[config.mk]
export PLATFORM = ihp-sg13g2
export DESIGN_NAME = proj_multi_hasher
export DESIGN_NICKNAME = d
export VERILOG_FILES = /design/src/rtl/proj_multi_hasher.sv
export SDC_FILE = /design/constraint.sdc
export NUM_CORES = 2
export LEC_CHECK = 0
export BUFFER_PORTS_ARGS = -buffer_cell sg13g2_buf_2
export CORE_UTILIZATION = 55
export DETAILED_ROUTE_END_ITERATION = 8
export PLACE_DENSITY = 0.76
export SLEW_MARGIN = 20
export SYNTH_ARGS = -nofsm -noshare
export SYNTH_HDL_FRONTEND = slang
export SYNTH_SLANG_ARGS = --single-unit
[constraint.sdc]
create_clock -name clk -period 4.05 [get_ports clk]
set_input_delay 0.2025 -clock clk [delete_from_list [all_inputs] [get_ports clk]]
set_output_delay 0.2025 -clock clk [all_outputs]
set_load 0.02 [all_outputs]
[src/rtl/proj_multi_hasher.sv]
`timescale 1ns/1ps
`default_nettype none
// ============================================================================
//  Module      : proj_multi_hasher
//  Description : Pipelined multi-seed MurmurHash3-style k-mer hasher. Each
//                accepted k-mer is hashed against NUM_HASHES seeds taken from
//                an internal writable seed table. The results leave LANES at a
//                time over NUM_HASHES/LANES beats, under valid/ready flow
//                control.
//  Ports       : clk, rst_n (async, active-low)
//                in_valid/in_ready/in_kmer         - k-mer input handshake
//                seed_we/seed_addr/seed_wdata      - seed table write port
//                out_valid/out_ready/out_sig       - signature beat output
//                out_idx/out_last                  - beat number / final beat
//  Revision    : 1.0 - initial release
// ============================================================================
module proj_multi_hasher #(
    parameter int DATA_BITS  = 32,
    parameter int NUM_HASHES = 8,
    parameter int LANES      = 4,
    localparam int PASSES    = NUM_HASHES / LANES,
    localparam int IDX_W     = (PASSES > 1) ? $clog2(PASSES) : 1,
    localparam int SA_W      = (NUM_HASHES > 1) ? $clog2(NUM_HASHES) : 1
) (
    input  logic                       clk,
    input  logic                       rst_n,
    input  logic                       in_valid,
    output logic                       in_ready,
    input  logic [DATA_BITS-1:0]       in_kmer,
    input  logic                       seed_we,
    input  logic [SA_W-1:0]            seed_addr,
    input  logic [DATA_BITS-1:0]       seed_wdata,
    output logic                       out_valid,
    input  logic                       out_ready,
    output logic [LANES*DATA_BITS-1:0] out_sig,
    output logic [IDX_W-1:0]           out_idx,
    output logic                       out_last
);

    // Parameter legality
    if (DATA_BITS != 32) begin : g_bad_data_bits
        $error("proj_multi_hasher: DATA_BITS must be 32");
    end
    if ((NUM_HASHES % LANES) != 0) begin : g_bad_lanes
        $error("proj_multi_hasher: NUM_HASHES must be a multiple of LANES");
    end

    localparam logic [DATA_BITS-1:0] c_C1        = DATA_BITS'(32'hcc9e2d51);
    localparam logic [DATA_BITS-1:0] c_C2        = DATA_BITS'(32'h1b873593);
    localparam logic [DATA_BITS-1:0] c_N         = DATA_BITS'(32'he6546b64);
    localparam logic [DATA_BITS-1:0] c_FIVE      = DATA_BITS'(5);
    localparam logic [IDX_W-1:0]     c_LAST_PASS = IDX_W'(PASSES - 1);

    localparam logic [0:0] c_IDLE  = 1'b0;
    localparam logic [0:0] c_ISSUE = 1'b1;

    function automatic logic [DATA_BITS-1:0] rol15(input logic [DATA_BITS-1:0] x);
        return {x[DATA_BITS-16:0], x[DATA_BITS-1:DATA_BITS-15]};
    endfunction

    function automatic logic [DATA_BITS-1:0] rol13(input logic [DATA_BITS-1:0] x);
        return {x[DATA_BITS-14:0], x[DATA_BITS-1:DATA_BITS-13]};
    endfunction

    // ------------------------------------------------------------------------
    // State
    // ------------------------------------------------------------------------
    logic [0:0]           r_state;
    logic [0:0]           w_state_nxt;
    logic [IDX_W-1:0]     r_pass;
    logic [DATA_BITS-1:0] r_kmer;
    logic [DATA_BITS-1:0] r_seed [NUM_HASHES];

    logic                 r_v1;
    logic [DATA_BITS-1:0] r_s1_k;
    logic [DATA_BITS-1:0] r_s1_seed [LANES];
    logic [IDX_W-1:0]     r_s1_idx;
    logic                 r_s1_last;

    logic                 r_v2;
    logic [DATA_BITS-1:0] r_s2_h [LANES];
    logic [IDX_W-1:0]     r_s2_idx;
    logic                 r_s2_last;

    logic                       r_out_valid;
    logic [LANES*DATA_BITS-1:0] r_out_sig;
    logic [IDX_W-1:0]           r_out_idx;
    logic                       r_out_last;

    logic                       w_adv;
    logic                       w_issue;
    logic [DATA_BITS-1:0]       w_k2;
    logic [SA_W-1:0]            w_sidx [LANES];
    logic [DATA_BITS-1:0]       w_h    [LANES];
    logic [LANES*DATA_BITS-1:0] w_sig;

    // A single stall signal freezes the whole pipeline, so the output beat
    // and everything behind it hold together while downstream is busy.
    assign w_adv    = !r_out_valid || out_ready;
    assign w_issue  = (r_state == c_ISSUE) && w_adv;
    assign in_ready = (r_state == c_IDLE);

    // The key-mixing half does not depend on the seed, so it is shared.
    assign w_k2 = rol15(r_s1_k) * c_C2;

    for (genvar l = 0; l < LANES; l++) begin : g_lane
        assign w_sidx[l] = SA_W'(int'(r_pass) * LANES + l);
        assign w_h[l]    = r_s1_seed[l] ^ w_k2;
        assign w_sig[l*DATA_BITS +: DATA_BITS] = rol13(r_s2_h[l]) * c_FIVE + c_N;
    end

    // ------------------------------------------------------------------------
    // FSM
    // ------------------------------------------------------------------------
    always_ff @(posedge clk or negedge rst_n) begin
        if (!rst_n) begin
            r_state <= c_IDLE;
        end else begin
            r_state <= w_state_nxt;
        end
    end

    always_comb begin
        w_state_nxt = r_state;
        case (r_state)
            c_IDLE: begin
                if (in_valid) begin
                    w_state_nxt = c_ISSUE;
                end
            end
            c_ISSUE: begin
                if (w_adv && (r_pass == c_LAST_PASS)) begin
                    w_state_nxt = c_IDLE;
                end
            end
            default: w_state_nxt = c_IDLE;
        endcase
    end

    always_ff @(posedge clk or negedge rst_n) begin
        if (!rst_n) begin
            r_kmer <= '0;
            r_pass <= '0;
        end else if ((r_state == c_IDLE) && in_valid) begin
            r_kmer <= in_kmer;
            r_pass <= '0;
        end else if (w_issue) begin
            r_pass <= (r_pass == c_LAST_PASS) ? '0 : r_pass + 1'b1;
        end
    end

    // ------------------------------------------------------------------------
    // Seed table. Writes are independent of the FSM; an issue on the same
    // edge as a write samples the pre-write value.
    // ------------------------------------------------------------------------
    always_ff @(posedge clk or negedge rst_n) begin
        if (!rst_n) begin
            for (int i = 0; i < NUM_HASHES; i++) begin
                r_seed[i] <= DATA_BITS'(i);
            end
        end else if (seed_we && (int'(seed_addr) < NUM_HASHES)) begin
            r_seed[seed_addr] <= seed_wdata;
        end
    end

    // ------------------------------------------------------------------------
    // Three-stage hash pipeline
    // ------------------------------------------------------------------------
    always_ff @(posedge clk or negedge rst_n) begin
        if (!rst_n) begin
            r_v1        <= 1'b0;
            r_s1_k      <= '0;
            r_s1_idx    <= '0;
            r_s1_last   <= 1'b0;
            r_v2        <= 1'b0;
            r_s2_idx    <= '0;
            r_s2_last   <= 1'b0;
            r_out_valid <= 1'b0;
            r_out_sig   <= '0;
            r_out_idx   <= '0;
            r_out_last  <= 1'b0;
            for (int l = 0; l < LANES; l++) begin
                r_s1_seed[l] <= '0;
                r_s2_h[l]    <= '0;
            end
        end else if (w_adv) begin
            r_v1      <= w_issue;
            r_s1_k    <= r_kmer * c_C1;
            r_s1_idx  <= r_pass;
            r_s1_last <= (r_pass == c_LAST_PASS);
            for (int l = 0; l < LANES; l++) begin
                r_s1_seed[l] <= r_seed[w_sidx[l]];
                r_s2_h[l]    <= w_h[l];
            end
            r_v2        <= r_v1;
            r_s2_idx    <= r_s1_idx;
            r_s2_last   <= r_s1_last;
            r_out_valid <= r_v2;
            r_out_sig   <= w_sig;
            r_out_idx   <= r_s2_idx;
            r_out_last  <= r_s2_last;
        end
    end

    assign out_valid = r_out_valid;
    assign out_sig   = r_out_sig;
    assign out_idx   = r_out_idx;
    assign out_last  = r_out_last;

endmodule
`default_nettype wire

==> reports/qor.txt <==
PnR worst setup slack = -0.672 ns
Commonest cells post-synth = o21ai_1, nand2_1, xnor2_1
H-Tree Depth = 4
Slew HR = 70.7%
post-synthesis mux area share = 5.07%
most common cell in the netlist = o21ai_1
failing checks = max-fanout violations, negative setup slack
CP max stage cell = dfrbpq_2
die height = 496 um
Syn Std Cell Area = 117000 um2
Core Area = 211000 um2
RR Endpoint = r_s2_h[94]
Worst Hold Launch = seed_wdata[26]
status = finished with violations
Inserted Diodes = 0
DRT iter0 DRCs = 5155
I/O pin count = 204
Synth warnings = 1
Initial Util = 55.5%
final setup vio count = 65
sequential share of the synthesized area = 29.8%
Worst EP required = 4.26 ns
top post-synthesis cells by area = dfrbpq_1, xnor2_1, o21ai_1
Post-Syn Instances = 8980
DR WL Metal3 = 129 mm
slew at the pin with the worst max-slew slack = 0.734 ns
Final ANT Viol Nets = 0
Worst-Skew Late Latency = 0.37 ns
DIE AREA = 246000 um2
main combinational cell family by area after synthesis = simple AND/OR/NAND/NOR gates
IO buf count = 203
CP arrival = 4.94 ns
Die W = 496 um
setup repair after global routing missed its margin = yes
fin crit share = 117%
compound-cell area share of the yosys netlist = 19.6%
FF-to-FF path depth = 38
GRT overflow = 0
pre-CTS WS = -0.449 ns
Vias/cell = 6.53
Startpoint Class = register
TAP cells = 0
CTS clk-pin slew, worst paths = 0.03 ns
final net count = 10700
Critical Setup Path Class = register to register
Finished Layout Cells = 10600
deepest clock path buffer count = 3
# DRC = 0
crit-path max cell delay = 0.21 ns
CTS root buffer = buf_16
total CTS buffers = 107
Mapped Nets = 9052
hold endpoint = r_seed[122]
maxcap violations = 0
layout cell share with drive strength beyond 1 = 7.88%
Hold Path Class = primary input to register
per-cell routed wire length = 28.1 um
Tmin final = 4.72 ns
post-synth top area cell = dfrbpq_1
skew final = 0.0405 ns
post-route cell area = 135000 um2
WL Metal2 = 140 mm
Synth top area share = 29.8%
first-pass GRT wire length = 444 mm
CP Capture Type = register
Post-synth top flop = dfrbpq_1
final count of hold timing violations = 0
placed wire-length estimate = 232 mm
CTS tree = built
routed wire length = 298 mm
synth-to-layout area growth = 15.8%
# rows = 121
slack of the worst reg-to-reg path = -0.67 ns
vias in the first global route = 64300
simple-gate share of the synthesized area = 20.8%
largest net degree at the start of global routing = 17
drt first pass iters = 7
max-fanout violation count = 1
final setup TNS = -21.51 ns
Hold Path Stages = 2
Fmax = 212 MHz
placed cells = 10000
CTS Sinks = 712
RR Startpoint = r_s1_k[22]
Pins Over Slew Limit = 0
placed instance area = 125000 um2
Total GRT Usage = 14.8%
CP Max Fanout = 7
routed wl Metal4 = 28.2 mm
Netlist cell types = 37
RD Place Congestion = 0.551
xor/xnor share of the synthesized area = 16.1%
vias = 69200
antenna violations before repair = 0
Seq cells post-synth = 712
Post-Syn Area per Cell = 13.0 um2
[how the worst max path moves through the flow]
| stage | startpoint | endpoint | cells past startpoint |
|---|---|---|---|
| finish | r_s1_k[22] | r_s2_h[94] | 38 |
| CTS | r_s1_k[20] | r_s2_h[91] | 35 |
| detailed placement | r_s1_k[22] | r_s2_h[27] | 33 |
| global placement | r_s1_k[22] | r_s2_h[27] | 33 |
| global route | r_s1_k[22] | r_s2_h[94] | 38 |
| floorplan | r_s1_k[18] | r_s2_h[125] | 37 |
[registers in the layout (all words and copies together) (netlist names)]
| name | cells |
|---|---|
| r_seed | 256 |
| out_valid | 1 |
| r_s1_k | 32 |
| r_s2_h | 128 |
| r_kmer | 32 |
| r_state | 1 |
| out_sig | 128 |
| out_idx | 1 |
| r_v2 | 1 |
| r_v1 | 1 |
| r_s2_idx | 1 |
| r_s1_seed | 128 |
| r_s1_last | 1 |
| r_pass | 1 |
[worst max-delay path: cells and delay by family, from the launching register on]
family	cells	cell delay [ns]
buf+inv	12	1.24
xor+xnor	4	0.50
compound gates	9	1.07
simple gates	13	1.56
flops	1	0.21
[cell type report]
cell class,count,area (um2)
clock buffers,114,5150
clock inverters,2,16.3
fillers,10600,75400
inverters,245,1350
multi-input cells,6931,72600
flip-flops and latches,712,34900
repair buffers,2583,21400
[layout by cell type (no fill, tap or decap), types with 23 or more instances in the layout]
cell,n
nand3b_1,23
nand4_1,38
buf_8,62
a21oi_1,759
a21oi_2,49
buf_16,116
xor2_1,340
and2_1,126
dfrbpq_1,683
nand2b_1,165
buf_2,453
nor2b_1,235
dfrbpq_2,29
xnor2_1,953
o21ai_1,1045
nor3_1,130
a22oi_1,151
or3_1,32
inv_1,235
and3_1,37
nand2_1,986
mux2_1,314
or2_1,81
a21o_1,159
buf_1,1981
dlygate4sd3_1,58
nor2_1,810
buf_4,27
nand3_1,213
a221oi_1,163
[logic make-up after synthesis]
| family | count (synthesis) |
|---|---|
| compound gates | 2327 |
| xor+xnor | 1293 |
| buf+inv | 1337 |
| flops | 712 |
| mux | 321 |
| simple gates | 2990 |
[what timing repair did]
item,4_1_cts,5_1_grt
endpoints found under the setup margin,41,97
cloned,0,0
pin swaps,115,233
endpoints found under the hold margin,140,4
setup buffers,196,260
hold buffers,56,2
resized for setup,109,184
[layer usage]
| layer | GRT usage, % | part of all wire [%] | vias up |
|---|---|---|---|
| Metal5 | 0.0664 | 0.25 | - |
| Metal4 | 1.80 | 9.5 | 71 |
| Metal3 | 23.5 | 43 | 3691 |
| Metal2 | 35.0 | 47 | 31800 |
| Metal1 | - | - | 33600 |
[through the flow]
step / hold slack [ns] / util (%)
floorplan: 0.260 / -
global placement: 0.270 / 59.3
detailed placement: 0.276 / 59.3
CTS: 0.00766 / 63.1
global route: 0.00360 / 64.2
finish: 0.140 / 64.2
Power is left out: the tool's default activity adds up to more than one toggle a clock period on the data nets, which glitch-free logic cannot reach.
